$ cat config.mk
export PLATFORM = ihp-sg13g2
export DESIGN_NAME = rx_char_decoder
export DESIGN_NICKNAME = d
export VERILOG_FILES = /design/src/rtl/spw_rx_pkg.sv /design/src/rtl/rx_disconnect_timer.sv /design/src/rtl/rx_char_decoder.sv
export SDC_FILE = /design/constraint.sdc
export NUM_CORES = 1
export LEC_CHECK = 0
export CAP_MARGIN = 20
export CORE_MARGIN = 17
export CORE_UTILIZATION = 62
export CTS_CLUSTER_DIAMETER = 60
export DETAILED_ROUTE_END_ITERATION = 7
export DONT_BUFFER_PORTS = 1
export PLACE_DENSITY = 0.79
export SYNTH_ARGS = -nofsm -noshare
export SYNTH_HDL_FRONTEND = slang
export SYNTH_SLANG_ARGS = --single-unit
export TNS_END_PERCENT = 50
$ cat constraint.sdc
create_clock -name posedge_clk -period 1.6 [get_ports posedge_clk]
set_input_delay 0.08 -clock posedge_clk [delete_from_list [all_inputs] [get_ports posedge_clk]]
set_output_delay 0.08 -clock posedge_clk [all_outputs]
set_load 0.01 [all_outputs]
$ cat src/rtl/spw_rx_pkg.sv
// Shared definitions for the SpaceWire receive path: control codes, decoder
// states and the bit positions of the sticky error causes.
package spw_rx_pkg;

   localparam logic [1:0] CTRL_FCT = 2'b00;
   localparam logic [1:0] CTRL_EOP = 2'b01;
   localparam logic [1:0] CTRL_EEP = 2'b10;
   localparam logic [1:0] CTRL_ESC = 2'b11;

   typedef enum logic [1:0] {
      ST_HUNT,
      ST_HUNT_ESC,
      ST_RUN,
      ST_RUN_ESC
   } rx_state_e;

   localparam int ERR_PARITY = 0;
   localparam int ERR_ESCAPE = 1;
   localparam int ERR_CREDIT = 2;
   localparam int ERR_DISC   = 3;

   // Contribution of a character's payload to the next character's parity:
   // all eight bits for data, only the two code bits for control characters.
   function automatic logic char_bits_parity(input logic flag, input logic [7:0] data);
      return flag ? ^data[1:0] : ^data;
   endfunction

endpackage

$ cat src/rtl/rx_disconnect_timer.sv
// Disconnect watchdog: armed and reloaded by every character, pulses timeout
// once when DISC_CYCLES clocks pass without a character.
module rx_disconnect_timer #(
   parameter int DISC_CYCLES = 64
) (
   input  logic clk,
   input  logic rst,
   input  logic reload,
   output logic timeout
);

   localparam int CNT_W = (DISC_CYCLES > 2) ? $clog2(DISC_CYCLES) : 1;
   localparam logic [CNT_W-1:0] LOAD = CNT_W'(DISC_CYCLES - 1);

   logic             armed;
   logic [CNT_W-1:0] count;

   // Disarming at zero makes timeout a single pulse per idle period.
   always_ff @(posedge clk or posedge rst) begin
      if (rst) begin
         armed <= 1'b0;
         count <= '0;
      end else if (reload) begin
         armed <= 1'b1;
         count <= LOAD;
      end else if (armed) begin
         if (count == '0) armed <= 1'b0;
         else             count <= count - 1'b1;
      end
   end

   assign timeout = armed && (count == '0) && !reload;

endmodule

$ cat src/rtl/rx_char_decoder.sv
// SpaceWire receive character decoder: parity, ESC resolution, N-char delivery,
// FCT credit tracking and disconnect detection. Time codes need RX_TIME_CODE_EN.
module rx_char_decoder
   import spw_rx_pkg::*;
#(
   parameter int FCT_MAX     = 7,
   parameter int FCT_CNT_W   = $clog2(FCT_MAX + 1),
   parameter int DISC_CYCLES = 64
) (
   input  logic                 posedge_clk,
   input  logic                 rx_reset,
   input  logic                 char_valid,
   input  logic                 char_flag,
   input  logic                 char_parity,
   input  logic [7:0]           char_data,
   input  logic                 fct_ack,
   output logic                 got_null,
   output logic                 got_null_seen,
   output logic                 got_fct,
   output logic                 got_nchar,
   output logic [8:0]           nchar_data,
   output logic                 got_time_code,
   output logic [7:0]           time_out,
   output logic [FCT_CNT_W-1:0] fct_credit,
   output logic                 rx_error,
   output logic [3:0]           rx_error_cause
);

   localparam logic [FCT_CNT_W-1:0] CREDIT_MAX = FCT_CNT_W'(FCT_MAX);

   rx_state_e            state, state_next;
   logic                 prev_par;
   logic                 disc_timeout;
   logic [1:0]           code;
   logic                 null_p, fct_inc, nchar_p, tc_p;
   logic [8:0]           nchar_val;
   logic                 par_err, esc_err, cred_err;
   logic [3:0]           new_cause;
   logic                 hold;
   logic [FCT_CNT_W-1:0] credit_next;

   assign code = char_data[1:0];

   rx_disconnect_timer #(.DISC_CYCLES(DISC_CYCLES)) u_disc (
      .clk     (posedge_clk),
      .rst     (rx_reset),
      .reload  (char_valid),
      .timeout (disc_timeout)
   );

   always_comb begin
      state_next  = state;
      null_p      = 1'b0;
      fct_inc     = 1'b0;
      nchar_p     = 1'b0;
      nchar_val   = 9'h000;
      tc_p        = 1'b0;
      par_err     = 1'b0;
      esc_err     = 1'b0;
      credit_next = fct_credit;
      if (char_valid) begin
         if (state == ST_RUN || state == ST_RUN_ESC)
            par_err = (prev_par ^ char_parity ^ char_flag) != 1'b1;
         case (state)
            ST_HUNT: begin
               if (char_flag && code == CTRL_ESC) state_next = ST_HUNT_ESC;
            end
            ST_HUNT_ESC: begin
               if (char_flag && code == CTRL_FCT) begin
                  null_p     = 1'b1;
                  state_next = ST_RUN;
               end else begin
                  state_next = ST_HUNT;
               end
            end
            ST_RUN: begin
               if (!char_flag) begin
                  nchar_p   = 1'b1;
                  nchar_val = {1'b0, char_data};
               end else begin
                  case (code)
                     CTRL_FCT: fct_inc = 1'b1;
                     CTRL_EOP: begin nchar_p = 1'b1; nchar_val = 9'h100; end
                     CTRL_EEP: begin nchar_p = 1'b1; nchar_val = 9'h101; end
                     default:  state_next = ST_RUN_ESC;
                  endcase
               end
            end
            default: begin
               state_next = ST_RUN;
               if (char_flag) begin
                  if (code == CTRL_FCT) null_p  = 1'b1;
                  else                  esc_err = 1'b1;
               end
`ifdef RX_TIME_CODE_EN
               else tc_p = 1'b1;
`endif
            end
         endcase
      end
      cred_err = fct_inc && !fct_ack && (fct_credit == CREDIT_MAX);
      if (fct_inc && !fct_ack && !cred_err)
         credit_next = fct_credit + 1'b1;
      else if (!fct_inc && fct_ack && fct_credit != '0)
         credit_next = fct_credit - 1'b1;
      new_cause = '0;
      new_cause[ERR_PARITY] = par_err;
      new_cause[ERR_ESCAPE] = esc_err;
      new_cause[ERR_CREDIT] = cred_err;
      new_cause[ERR_DISC]   = disc_timeout;
      hold = rx_error || (|new_cause);
   end

   always_ff @(posedge posedge_clk or posedge rx_reset) begin
      if (rx_reset) state <= ST_HUNT;
      else if (!hold) state <= state_next;
   end

   // Once an error latches, only the previous-character parity keeps tracking.
   always_ff @(posedge posedge_clk or posedge rx_reset) begin
      if (rx_reset) begin
         prev_par       <= 1'b0;
         got_null       <= 1'b0;
         got_null_seen  <= 1'b0;
         got_fct        <= 1'b0;
         got_nchar      <= 1'b0;
         nchar_data     <= '0;
         fct_credit     <= '0;
         rx_error       <= 1'b0;
         rx_error_cause <= '0;
      end else begin
         if (char_valid) prev_par <= char_bits_parity(char_flag, char_data);
         got_null  <= 1'b0;
         got_fct   <= 1'b0;
         got_nchar <= 1'b0;
         if (!rx_error) begin
            if (|new_cause) begin
               rx_error       <= 1'b1;
               rx_error_cause <= new_cause;
            end else begin
               fct_credit <= credit_next;
               got_null   <= null_p;
               got_fct    <= fct_inc;
               got_nchar  <= nchar_p;
               if (null_p)  got_null_seen <= 1'b1;
               if (nchar_p) nchar_data    <= nchar_val;
            end
         end
      end
   end

`ifdef RX_TIME_CODE_EN
   always_ff @(posedge posedge_clk or posedge rx_reset) begin
      if (rx_reset) begin
         got_time_code <= 1'b0;
         time_out      <= '0;
      end else begin
         got_time_code <= tc_p && !hold;
         if (tc_p && !hold) time_out <= char_data;
      end
   end
`else
   assign got_time_code = 1'b0;
   assign time_out      = '0;
`endif

endmodule

# Word-level counts from Yosys, hierarchy flattened
# Cells that the tools add are included.
[op_classes] muxes=43 add_sub_neg=3 reduce_logical=34 eq_ne=11 n_bitwise=6
[op_table] operator="two-way mux 1 bit" n=28
[op_table] operator="two-way mux 9 bit" n=3
[op_table] operator="two-way mux 6 bit" n=3
[op_table] operator="one-hot mux 9 bit (2 select lines)" n=1
[op_table] operator="logical AND 1 bit" n=9
[op_table] operator="AND reduction 3 bit" n=3
[op_table] operator="equality test 2 bit, second input constant" n=4
[op_table] operator="two-way mux 2 bit" n=4
[op_table] operator="!= test 2 bit, second input constant" n=4
[op_table] operator="parity 8 bit" n=1
[op_table] operator="zero test 6 bit" n=1
[op_table] operator="two-way mux 3 bit" n=2
[op_table] operator="one-hot mux 2 bit (3 select lines)" n=1
[op_table] operator="OR reduction 3 bit" n=2
[op_table] operator="subtractor 6 x 1 -> 6 bit, second input constant" n=1
[op_table] operator="AND reduction 5 bit" n=1
[op_table] operator="equality test 2 x 1 -> 1 bit, second input constant" n=2
[op_table] operator="zero test 1 bit" n=4
[op_table] operator="zero test 2 bit" n=2
[op_table] operator="inverter 1 bit" n=4
[op_table] operator="AND reduction 2 bit" n=2
[op_table] operator="nonzero test 2 bit" n=2
[op_table] operator="OR reduction 2 bit" n=2
[op_table] operator="OR reduction 4 bit" n=1
[op_table] operator="other kinds (8)" n=10
[word_totals] in_bits=14 register_bits=31 output_inout_bits=30

# Depth between registers and ports, before layout
# Gate-level depths: netlist of the first run.
[depth] ltp_word=11 depth_mapped=8 mapped_depth_nobuf=6

# Modules after synthesis
# From an unflattened synthesis of the first run, not the netlist that was laid out.
[hier_totals] cells_unflattened=183 hier_area_um2=3026.4
[modules_own_cells] module="rx_char_decoder" n_inst=1 area_each_um2=2367.8 cells_each=145 seq_area_each_um2=1175.7
[modules_own_cells] module="rx_disconnect_timer" n_inst=1 area_each_um2=658.6 cells_each=38 seq_area_each_um2=342.9

# Worst setup path after synthesis of the first run
# No wires, ideal clock.
[synth_path] path_type="register to register" from="reg u_disc.count[2]" to="reg fct_credit[0]" arrival_time_ns=1.061 setup_time_ns=0.120 stages_incl_launch_ff=7 path_slack_ns=0.419 path_cell_list="dfrbpq_1 -> or4_1 -> or4_1 -> and3_2 -> buf_8 -> a22oi_1 -> and4_1"
[synth_via] elab_chain_cells=6
[synth_lines] item="start, declared" line="rx_disconnect_timer.sv:16" rtl="logic [CNT_W-1:0] count;"
[synth_lines] item="start signal, assigned" line="rx_disconnect_timer.sv:28" rtl="else count <= count - 1'b1;"
[synth_lines] item="zero test 6 bit" line="rx_disconnect_timer.sv:32" rtl="assign timeout = armed && (count == '0) && !reload;"
[synth_lines] item="logical AND 1 bit (2 in a row)" line="rx_disconnect_timer.sv:32"
[synth_lines] item="OR reduction 4 bit" line="rx_char_decoder.sv:137" rtl="if (|new_cause) begin"
[synth_lines] item="inverter 1 bit (no line)"
[synth_lines] item="AND reduction 3 bit (no line)"
[synth_lines] item="end signal, assigned" line="rx_char_decoder.sv:141" rtl="fct_credit <= credit_next;"
[synth_lines] item="end, declared" line="rx_char_decoder.sv:24" rtl="output logic [FCT_CNT_W-1:0] fct_credit,"
# Every way passes these cells.
# A chain may end at the register's enable or synchronous reset.

# Worst setup path in the final report of the first run
[layout_path] from="reg u_disc.count[2]" to="reg nchar_data[2]"
[layout_via] elab_chain_cells=6
[layout_lines] item="zero test 6 bit" line="rx_disconnect_timer.sv:32"
[layout_lines] item="logical AND 1 bit (2 in a row)" line="rx_disconnect_timer.sv:32"
[layout_lines] item="OR reduction 4 bit" line="rx_char_decoder.sv:137"
[layout_lines] item="inverter 1 bit (no line)"
[layout_lines] item="AND reduction 3 bit (no line)"
[layout_lines] item="end signal, assigned" line="rx_char_decoder.sv:146" rtl="if (nchar_p) nchar_data <= nchar_val;"
[layout_lines] item="end, declared" line="rx_char_decoder.sv:21" rtl="output logic [8:0] nchar_data,"
# Every way passes these cells.

==> results of run 1 <==
[registers in the layout, summed over array words and instances, names as in the netlist, 2 cells and up]
signal          flops
u_disc.count        6
state               2
nchar_data          9
rx_error_cause      4
fct_credit          3
[worst max-delay path, delay by kind of cell, from the launching register on]
family / cells / cell delay [ns]
AND/OR/NAND/NOR: 4 / 0.68
buffers and inverters: 2 / 0.36
flip-flops: 1 / 0.21
AO/OA/AOI/OAI: 1 / 0.06
[worst paths after layout]
kind                              startpoint           endpoint  slack (ns)  cells after the start
max reg2reg                  u_disc.count[2]      nchar_data[2]        0.16                      7
max                          u_disc.count[2]      nchar_data[2]        0.16                      7
max in group asynchronous           rx_reset  rx_error_cause[0]        0.99                      3
min                               char_valid           prev_par        0.02                      2
min in group asynchronous           rx_reset      nchar_data[6]        0.08                      1
min reg2reg                rx_error_cause[1]  rx_error_cause[1]        0.33                      2
[power by group]
part | total, mW | switching (mW) | internal (mW)
Combinational | 0.0815 | 0.0405 | 0.0410
Sequential | 1.02 | 0.00746 | 1.01
Clock | 0.374 | 0.167 | 0.207
Total | 1.47 | 0.215 | 1.26
[kinds of logic (layout without fill, tap and decap cells)]
logic type | after synthesis | after routing | synth area share (%)
AND/OR/NAND/NOR | 77 | 77 | 24.80
flip-flops | 31 | 31 | 48.95
AO/OA/AOI/OAI | 29 | 29 | 9.234
other | 1 | 9 | 0.2339
XOR/XNOR | 8 | 8 | 3.743
buffers and inverters | 34 | 48 | 8.889
multiplexers | 7 | 7 | 4.152
[through the flow]
stage / cell area, um2 / util (%) / hold slack, ns
after detailed placement: 3066 / 64.31 / 0.1934
after floorplan: 3161 / - / 0.1852
after CTS: 3333 / 69.90 / 0.008113
after global placement: 3066 / 64.31 / 0.1877
after global routing: 3349 / 70.24 / 0.006667
final: 3349 / 70.24 / 0.01550
[layout by cell type (no fill, tap or decap), types with 2 or more instances in the layout]
cell,n
sg13g2_nand3b_1,3
sg13g2_and4_1,3
sg13g2_dfrbpq_1,31
sg13g2_nor4_1,3
sg13g2_buf_4,9
sg13g2_a21oi_2,2
sg13g2_dlygate4sd3_1,9
sg13g2_a22oi_1,5
sg13g2_nor3_1,4
sg13g2_buf_1,10
sg13g2_a21oi_1,3
sg13g2_nand3_1,8
sg13g2_xnor2_1,7
sg13g2_nand4_1,15
sg13g2_nor2b_1,7
sg13g2_inv_1,19
sg13g2_o21ai_1,18
sg13g2_or2_1,2
sg13g2_nand2b_1,8
sg13g2_nor2_1,5
sg13g2_mux2_1,6
sg13g2_nand2_1,11
sg13g2_or4_1,2
sg13g2_tielo,9
[area by class of cell]
type / instances / share of cell area, %
tie cells: 9 / 1.950
clock buffers: 9 / 3.900
clock inverters: 1 / 0.1625
flip-flops and latches: 31 / 45.34
multi-input cells: 121 / 38.84
repair buffers: 19 / 6.555
inverters: 19 / 3.250
[per-layer routing]
metal	track usage, %	part of all wire (%)	up-vias
Metal1	-	-	707
Metal3	11.66	45	46
Metal4	0.08937	4.2	2
Metal2	18.28	50	629
Metal5	0	0.018	-
[timing repair]
item	CTS	global route
setup buffers	0	0
hold buffers	8	1
endpoints found under the hold margin	8	1
==> impl_metrics.env, run 1 <==
export IMPL_power_total_mw=1.471
export IMPL_cts_tree="done"
export IMPL_classification_of_the_worst_slack_hold_path="in -> reg"
export IMPL_area_used_by_multi_input_combinational_logic_um2=1301
export IMPL_synth_sequential_area_ratio_pct=48.95
export IMPL_netlist_area_leader_share_pct=48.95
export IMPL_row_count=18
export IMPL_routed_wirelength_um=5464
export IMPL_die_x_um=104.7
export IMPL_cp_max_fo=8
export IMPL_largest_net_degree_at_the_start_of_global_routing=14
export IMPL_fillers=210
export IMPL_final_setup_worst_slack_ns=0.1600
export IMPL_antenna_violating_nets_remaining=0
export IMPL_clock_path_buffers=2
export IMPL_yosysTopAreaCell="sg13g2_dfrbpq_1"
export IMPL_ff_latch_area_um2=1519
export IMPL_library_cell_with_the_highest_instance_count_after_synthesis="sg13g2_dfrbpq_1"
export IMPL_synthTopCellsByArea="sg13g2_dfrbpq_1 (49%), sg13g2_nand4_1 (5.3%), sg13g2_o21ai_1 (5.3%), sg13g2_mux2_1 (3.5%), sg13g2_xnor2_1 (3.3%)"
export IMPL_crit_path_start_kind="flip-flop"
export IMPL_viasPerCell=6.622
export IMPL_critPathArrivalTime_ns=1.52
export IMPL_worst_slew_margin_rel_pct=86.75
export IMPL_initial_antenna_violation_count=0
export IMPL_grt_pass1_vias=1364
export IMPL_worst_slew_pin_transition_ns=0.3324
export IMPL_cts_max_level=3
export IMPL_endpoint_kind="flip-flop"
export IMPL_cts_clk_slew_worst_paths_ns=0.04
export IMPL_drcViolationCount=0
export IMPL_run_status="finished clean"
export IMPL_crit_required_ns=1.68
export IMPL_finalCriticalPeriod_ns=1.440
export IMPL_pins_over_their_fanout_limit=0
export IMPL_numPlacedInstances=190
export IMPL_number_of_pins_exceeding_their_max_slew_limit_in_the_final_report=0
export IMPL_globalRoute_totalOverflow=0
export IMPL_hpwl_um=4117
export IMPL_n_tap_cell=0
export IMPL_detailedRoute_firstPassIterationCount=4
export IMPL_ctsRootBufferMaster="sg13g2_buf_4"
export IMPL_grt_first_pass_wirelength_um=8589
export IMPL_dpl_worst_slack_ns=0.1857
export IMPL_insertedDiodeCount=0
export IMPL_cell_chain_critical_path="or4_1, or4_1, and3_2, buf_1, buf_1, nand4_1, o21ai_1"
export IMPL_nNetsFinal=224
export IMPL_die_y_um=104.7
export IMPL_rsz_0062_raised_after_global_routing="false"
export IMPL_avgRoutedWirePerCell_um=26.14
export IMPL_most_numerous_cell_types_in_the_synthesized_netlist="sg13g2_dfrbpq_1 (31), sg13g2_inv_1 (18), sg13g2_o21ai_1 (18), sg13g2_nand4_1 (15), sg13g2_nand2_1 (11)"
export IMPL_maxClockFrequency_ghz=0.6945
export IMPL_final_layout_size_suffix_gt1_share_pct=8.134
export IMPL_finalSetupTns_ns=0
export IMPL_crit_path_top_delay_cell="sg13g2_dfrbpq_1"
export IMPL_power_density_cell_area_nw_per_um2=439.1
export IMPL_detailed_routing_wirelength_on_metal2_um=2749
export IMPL_port_buffer_count=0
export IMPL_final_count_of_hold_timing_violations=0
export IMPL_clkSinkCount=31
export IMPL_critical_path_class="reg -> reg"
export IMPL_gpl_final_weighted_congestion=0.5463
export IMPL_post_cts_resized_instances=0
export IMPL_die_area_um2=10970
export IMPL_metal3_wirelength_um=2484
export IMPL_yosysWarningCount=1
export IMPL_max_cap_violations=0
export IMPL_ys_dominant_reg_cell="sg13g2_dfrbpq_1"
export IMPL_cts_inserted_buffers=9
export IMPL_setup_violations_final=0
export IMPL_global_route_usage_sum_pct=7.299
export IMPL_vias=1384
export IMPL_post_synthesis_mean_instance_area_um2=16.59
export IMPL_min_period_over_period_pct=90.00
export IMPL_initial_core_utilization_pct=65.07
export IMPL_synth_area_um2=3103
export IMPL_number_of_unique_standard_cell_types_used_by_synthesis=35
export IMPL_floorplan_core_area_um2=4768
export IMPL_detailedRoute_firstIterationViolations=112
export IMPL_post_synth_inst_count=187
export IMPL_syn_to_final_growth_pct=7.953
export IMPL_p_leak_nw=110.2
export IMPL_insertion_delay_ns=0.21
export IMPL_worst_voltage_drop_across_the_vdd_grid_mv=2.703
export IMPL_design_portCount=44
export IMPL_skew_ns=0.003396
export IMPL_critPathMaxStageDelay_ns=0.21
export IMPL_instances_no_fill=209
export IMPL_metal4_wirelength_um=228
export IMPL_synth_ff_latch_count=31
(Power assumes the default switching activity.)
==> run 2: changes to the inputs <==
- ABC_AREA: not set -> 1
- CELL_PAD_IN_SITES_DETAIL_PLACEMENT: not set -> 0
- CELL_PAD_IN_SITES_GLOBAL_PLACEMENT: not set -> 1
- CORE_UTILIZATION: 62 -> 47
- PLACE_DENSITY: 0.79 -> 0.78
==> impl_metrics.env, run 2 <==
export IMPL_classification_of_the_worst_slack_hold_path="in -> reg"
export IMPL_min_period_over_period_pct=80.27
export IMPL_final_count_of_hold_timing_violations=0
export IMPL_mostFrequentLayoutCells="sg13g2_nand2_1 (36), sg13g2_inv_1 (31), sg13g2_dfrbpq_1 (31)"
export IMPL_final_setup_worst_slack_ns=0.3157
export IMPL_die_y_um=112.5
export IMPL_die_area_um2=12660
export IMPL_postCtsSetupBuffers=0
export IMPL_maxClockFrequency_ghz=0.7786
export IMPL_switching_power_mw=0.4722
export IMPL_comb_power_share_pct=14.1
export IMPL_drcViolationCount=0
export IMPL_post_synth_inst_count=194
export IMPL_critPathMaxStageDelay_ns=0.19
export IMPL_ctsRootBufferMaster="sg13g2_buf_4"
export IMPL_initial_core_utilization_pct=49.26
export IMPL_hpwl_um=3830
export IMPL_worst_r2r_cell_count=11
export IMPL_share_seq_of_total_power_pct=68.0
export IMPL_floorplan_core_area_um2=5879
export IMPL_registers_top_by_ff_count="nchar_data"
export IMPL_most_common_library_cell_in_the_layout_ignoring_fill_and_taps="sg13g2_nand2_1"
export IMPL_grt_pass1_vias=1249
export IMPL_run_status="finished clean"
export IMPL_cts_max_level=3
export IMPL_worstPathBufferInverterCount=2
export IMPL_cts_inserted_buffers=9
export IMPL_worst_r2r_startpoint="state[1]"
export IMPL_die_x_um=112.5
export IMPL_number_of_unique_standard_cell_types_used_by_synthesis=26
export IMPL_cts_tree="done"
export IMPL_n_tap_cell=0
export IMPL_rsz_0062_raised_after_global_routing="false"
export IMPL_final_layout_size_suffix_gt1_share_pct=13.08
export IMPL_largest_net_degree_at_the_start_of_global_routing=9
export IMPL_clock_path_buffers=2
export IMPL_netlist_area_leader_share_pct=52.44
export IMPL_pins_over_their_fanout_limit=0
export IMPL_worst_voltage_drop_across_the_vdd_grid_mv=5.685
export IMPL_crit_path_top_delay_cell="sg13g2_dfrbpq_1"
export IMPL_endpoint_kind="flip-flop"
export IMPL_max_cap_violations=0
export IMPL_ys_dominant_reg_cell="sg13g2_dfrbpq_1"
export IMPL_globalRoute_totalOverflow=0
export IMPL_worst_slew_margin_rel_pct=89.19
export IMPL_switching_share_pct=22.49
export IMPL_vias=1204
export IMPL_post_synthesis_mean_instance_area_um2=14.93
export IMPL_post_cts_resized_instances=0
export IMPL_largest_register_ffs=9
export IMPL_grt_first_pass_wirelength_um=7862
export IMPL_insertion_delay_ns=0.21
export IMPL_worst_slew_pin_transition_ns=0.2711
export IMPL_crit_required_ns=1.68
export IMPL_port_buffer_count=0
export IMPL_finalCriticalPeriod_ns=1.284
export IMPL_routed_wirelength_um=4793
export IMPL_yosysTopAreaCell="sg13g2_dfrbpq_1"
export IMPL_finalSetupTns_ns=0
export IMPL_hp_start="char_data[1]"
export IMPL_clock_power_share_pct=17.9
export IMPL_row_count=20
export IMPL_synthTopCellsByArea="sg13g2_dfrbpq_1 (52%), sg13g2_nand2_1 (9.0%), sg13g2_o21ai_1 (6.3%), sg13g2_inv_1 (5.6%), sg13g2_nand3_1 (4.4%)"
export IMPL_largest_registers="nchar_data: 9 flops, u_disc.count: 6 flops, rx_error_cause: 4 flops"
export IMPL_nNetsFinal=229
export IMPL_gpl_final_weighted_congestion=0.5185
export IMPL_path_delay_family="simple AND/OR/NAND/NOR gates"
export IMPL_setup_violations_final=0
export IMPL_antenna_violating_nets_remaining=0
export IMPL_detailedRoute_firstIterationViolations=57
export IMPL_p_leak_nw=185.4
export IMPL_crit_path_start_kind="flip-flop"
export IMPL_global_route_usage_sum_pct=5.859
export IMPL_dpl_worst_slack_ns=0.3209
export IMPL_initial_antenna_violation_count=0
export IMPL_synth_area_um2=2896
export IMPL_detailedRoute_firstPassIterationCount=4
export IMPL_syn_to_final_growth_pct=8.835
export IMPL_worstHoldEndpoint="nchar_data[1]"
export IMPL_total_internal_power_mw=1.627
export IMPL_clkSinkCount=31
export IMPL_cell_chain_critical_path="nand2_2, nor2_2, inv_2, nor2_2, nand2b_2, nor3_2, nor3_2, nand2_2, buf_1, nand2_1, o21ai_1"
export IMPL_critical_path_class="reg -> reg"
export IMPL_library_cell_with_the_highest_instance_count_after_synthesis="sg13g2_nand2_1"
export IMPL_design_portCount=44
export IMPL_post_route_util_pct=53.61
export IMPL_skew_ns=0.005544
export IMPL_synth_ff_latch_count=31
export IMPL_cp_max_fo=8
export IMPL_critPathArrivalTime_ns=1.36
export IMPL_min_delay_path_depth=2
export IMPL_yosysWarningCount=1
export IMPL_number_of_pins_exceeding_their_max_slew_limit_in_the_final_report=0
export IMPL_power_density_cell_area_nw_per_um2=666.3
export IMPL_most_numerous_cell_types_in_the_synthesized_netlist="sg13g2_nand2_1 (36), sg13g2_dfrbpq_1 (31), sg13g2_inv_1 (30), sg13g2_o21ai_1 (20), sg13g2_nand3_1 (14)"
export IMPL_synth_sequential_area_ratio_pct=52.44
export IMPL_insertedDiodeCount=0
export IMPL_viasPerCell=5.626
export IMPL_avgRoutedWirePerCell_um=22.40
export IMPL_critical_path_reg2reg_endpoint="nchar_data[4]"
export IMPL_cts_clk_slew_worst_paths_ns=0.04
export IMPL_ff2ff_setup_slack_ns=0.32
[run 2: cell count changes in the layout (fill, tap and decap cells not counted), moves of 5 or more]
cell            change
sg13g2_nand2_2      +7
sg13g2_inv_1       +12
sg13g2_nand4_1     -14
sg13g2_mux2_1       -6
sg13g2_buf_1        -5
sg13g2_nand2_1     +25
sg13g2_nand3_1      +6
[run 2: cell type report]
cell class                 instances  area [um2]
clock buffer                       9       130.6
clock inverter                     1       5.443
fill                             334        2727
inverter                          33       188.7
multi-input combinational        119        1092
sequential                        31        1519
tie                                9       65.32
timing repair buffer              12       150.6
[run 2: metal layers]
| layer | wire length [um] | global-route usage (%) | vias to the layer above |
|---|---|---|---|
| Metal1 | - | - | 656 |
| Metal3 | 2050 | 8.957 | 18 |
| Metal5 | 0 | 0 | - |
| Metal2 | 2683 | 15.24 | 530 |
| Metal4 | 60 | 0 | 0 |
[run 2: logic make-up (layout without fill, tap and decap cells)]
family	Yosys count	count (layout)	synth area share, %
other	1	9	0.2506
XOR/XNOR	7	7	3.509
AO/OA/AOI/OAI	25	25	7.894
buffers and inverters	43	55	9.587
flip-flops	31	31	52.44
AND/OR/NAND/NOR	87	87	26.32
[run 2: worst max-delay path by stage]
stage / cells past startpoint / slack (ns) / endpoint / startpoint
floorplan: 8 / 0.55 / nchar_data[0] / u_disc.count[2]
global placement: 11 / 0.33 / nchar_data[6] / state[1]
detailed placement: 12 / 0.32 / nchar_data[8] / state[1]
CTS: 11 / 0.30 / nchar_data[4] / state[1]
global route: 11 / 0.14 / nchar_data[6] / state[1]
finish: 11 / 0.32 / nchar_data[4] / state[1]
[run 2: per-stage QoR]
stage / cell area, um2 / cells / hold WS (ns) / power, mW
after floorplan: 2954 / 202 / 0.1906 / 1.657
after global placement: 2901 / 197 / 0.1647 / 1.721
after detailed placement: 2901 / 197 / 0.1675 / 1.731
after CTS: 3152 / 214 / 0.004061 / 2.123
after global routing: 3152 / 214 / 0.006534 / 2.220
final: 3152 / 214 / 0.01326 / 2.100
[run 2: power groups by stage]
stage          clock (mW)  sequential (mW)  combinational, mW
5_1_grt             0.425             1.45              0.342
4_1_cts             0.389             1.44              0.295
2_1_floorplan           0             1.41              0.250
3_5_place_dp            0             1.45              0.284
3_3_place_gp            0             1.45              0.276
6_report            0.376             1.43              0.296
[run 2: what timing repair did]
item                                    CTS  global route
hold buffers                              7             0
endpoints found under the hold margin    10             0
endpoints found under the setup margin    0             0
==> run 3: changes to the inputs <==
- clock period: 1.6 -> 1.2 ns (I/O delays scaled with it)
==> impl_metrics.env, run 3 (synthesis results as in run 2) <==
export IMPL_cts_max_level=3
export IMPL_grt_first_pass_wirelength_um=8359
export IMPL_insertion_delay_ns=0.22
export IMPL_mostFrequentLayoutCells="sg13g2_inv_1 (30), sg13g2_nand2_1 (28), sg13g2_buf_1 (25)"
export IMPL_critical_path_class="reg -> reg"
export IMPL_drcViolationCount=0
export IMPL_syn_to_final_growth_pct=20.49
export IMPL_setup_violations_final=0
export IMPL_worst_voltage_drop_across_the_vdd_grid_mv=8.003
export IMPL_most_common_library_cell_in_the_layout_ignoring_fill_and_taps="sg13g2_inv_1"
export IMPL_metal4_wirelength_um=131
export IMPL_maxClockFrequency_ghz=0.8504
export IMPL_power_total_mw=2.951
export IMPL_cp_max_fo=6
export IMPL_classification_of_the_worst_slack_hold_path="in -> reg"
export IMPL_grt_pass1_vias=1336
export IMPL_die_y_um=112.5
export IMPL_die_x_um=112.5
export IMPL_hold_worst_slack_ns=0.009847
export IMPL_floorplan_core_area_um2=5879
export IMPL_critPathArrivalTime_ns=1.28
export IMPL_crit_required_ns=1.31
export IMPL_cts_inserted_buffers=9
export IMPL_final_setup_worst_slack_ns=0.02404
export IMPL_globalRoute_totalOverflow=0
export IMPL_registers_top_by_ff_count="nchar_data"
export IMPL_ctsRootBufferMaster="sg13g2_buf_4"
export IMPL_fillers=317
export IMPL_p_leak_nw=169.2
export IMPL_switching_share_pct=23.35
export IMPL_antenna_violating_nets_remaining=0
export IMPL_initial_antenna_violation_count=0
export IMPL_finalCriticalPeriod_ns=1.176
export IMPL_crit_path_start_kind="flip-flop"
export IMPL_final_layout_size_suffix_gt1_share_pct=20.75
export IMPL_run_status="finished clean"
export IMPL_largest_registers="nchar_data: 9 flops, u_disc.count: 6 flops, rx_error_cause: 4 flops"
export IMPL_vias=1300
export IMPL_viasPerCell=5.394
export IMPL_switching_power_mw=0.6891
export IMPL_cts_tree="done"
export IMPL_routed_wirelength_um=5415
export IMPL_design_portCount=44
export IMPL_global_route_usage_sum_pct=6.164
export IMPL_row_count=20
export IMPL_post_route_util_pct=59.35
export IMPL_gpl_final_weighted_congestion=0.5085
export IMPL_endpoint_kind="flip-flop"
export IMPL_initial_core_utilization_pct=49.26
export IMPL_cts_clk_slew_worst_paths_ns=0.04
export IMPL_n_tap_cell=0
export IMPL_largest_register_ffs=9
export IMPL_min_period_over_period_pct=98.00
export IMPL_detailedRoute_firstIterationViolations=60
export IMPL_placedInstanceArea_um2=3005
export IMPL_final_count_of_hold_timing_violations=0
export IMPL_rsz_0062_raised_after_global_routing="true"
export IMPL_max_cap_violations=0
export IMPL_nNetsFinal=256
export IMPL_detailedRoute_firstPassIterationCount=4
export IMPL_insertedDiodeCount=0
export IMPL_total_internal_power_mw=2.262
export IMPL_power_density_cell_area_nw_per_um2=845.8
export IMPL_port_buffer_count=0
export IMPL_share_seq_of_total_power_pct=64.3
export IMPL_hpwl_um=3965
export IMPL_final_instance_area_um2=3489
export IMPL_worst_slew_margin_rel_pct=89.92
export IMPL_comb_power_share_pct=18.2
export IMPL_skew_ns=0.004556
export IMPL_clock_power_share_pct=17.6
export IMPL_metal3_wirelength_um=2156
export IMPL_die_area_um2=12660
export IMPL_clkSinkCount=31
export IMPL_avgRoutedWirePerCell_um=22.47
export IMPL_detailed_routing_wirelength_on_metal2_um=3127
export IMPL_dpl_worst_slack_ns=-0.01864
export IMPL_number_of_pins_exceeding_their_max_slew_limit_in_the_final_report=0
export IMPL_clock_path_buffers=2
export IMPL_pins_over_their_fanout_limit=0
export IMPL_largest_net_degree_at_the_start_of_global_routing=9
export IMPL_worst_slew_pin_transition_ns=0.2527
==> run 3: cell types whose count changed in the layout (fill, tap and decap cells not counted) <==
cell                  before  now
sg13g2_buf_1               5   25
sg13g2_buf_8               0    4
sg13g2_dlygate4sd3_1       7    9
sg13g2_inv_4               1    2
sg13g2_nand2_1            36   28
sg13g2_nand2_2             7   15
sg13g2_dfrbpq_2            0    7
sg13g2_nor2b_2             1    2
sg13g2_buf_4               9   10
sg13g2_inv_1              31   30
sg13g2_nor2b_1             3    2
sg13g2_dfrbpq_1           31   24
==> run 3: critical path, stage by stage (launching register included) <==
cell             delay, ns
sg13g2_dfrbpq_2       0.19
sg13g2_nand2_2        0.06
sg13g2_nor2_2         0.08
sg13g2_inv_2          0.04
sg13g2_nor2_2         0.07
sg13g2_nand2b_2       0.06
sg13g2_nor3_2         0.14
sg13g2_nor3_2         0.08
sg13g2_buf_8          0.10
sg13g2_nand2_2        0.05
sg13g2_buf_8          0.09
sg13g2_inv_4          0.03
sg13g2_nor2_2         0.05
sg13g2_nor2b_2        0.03
==> run 3: per-stage QoR <==
step           TNS [ns]  cells
3_5_place_dp   -0.02585    207
5_1_grt         -0.6249    241
2_1_floorplan         0    202
3_3_place_gp          0    207
4_1_cts               0    233
6_report              0    241
==> run 3: final timing paths <==
path	endpoint	slack [ns]	cells past startpoint	start
worst max-delay path	nchar_data[8]	0.02	13	state[1]
worst min-delay path	nchar_data[0]	0.01	3	char_flag
worst max register to register	nchar_data[8]	0.02	13	state[1]
worst min register to register	state[1]	0.30	1	state[1]
max in group asynchronous	fct_credit[2]	0.76	2	rx_reset
min in group asynchronous	nchar_data[0]	0.13	1	rx_reset
==> run 3: area by class of cell <==
cell class	count	area (um2)	area share, %
Clock buffer	9	130.6	3.744
Clock inverter	1	5.443	0.1560
Inverter	33	194.1	5.564
Multi-Input combinational cell	119	1125	32.24
Sequential cell	31	1531	43.89
Tie cell	9	65.32	1.872
Timing Repair Buffer	39	437.3	12.53
==> run 3: what timing repair did <==
item	in CTS	in global routing
cloned	0	0
gates resized for setup	0	21
endpoints found under the setup margin	6	19
hold endpoints to repair	12	0
setup buffers	7	8
hold buffers	9	0
pin swaps	2	9
==> run 3: power by group through the flow <==
stage	logic, mW	clock network [mW]	registers, mW
CTS	0.482	0.536	1.89
global route	0.605	0.583	1.92
finish	0.536	0.518	1.90
floorplan	0.334	0	1.88
detailed placement	0.461	0	1.90
global placement	0.442	0	1.90
==> run 3: metal layers <==
metal / vias up / GRT usage (%) / share of wire (%)
Metal3: 29 / 9.159 / 40
Metal2: 563 / 16.39 / 58
Metal1: 708 / - / -
Metal5: - / 0 / 0
Metal4: 0 / 0 / 2.4
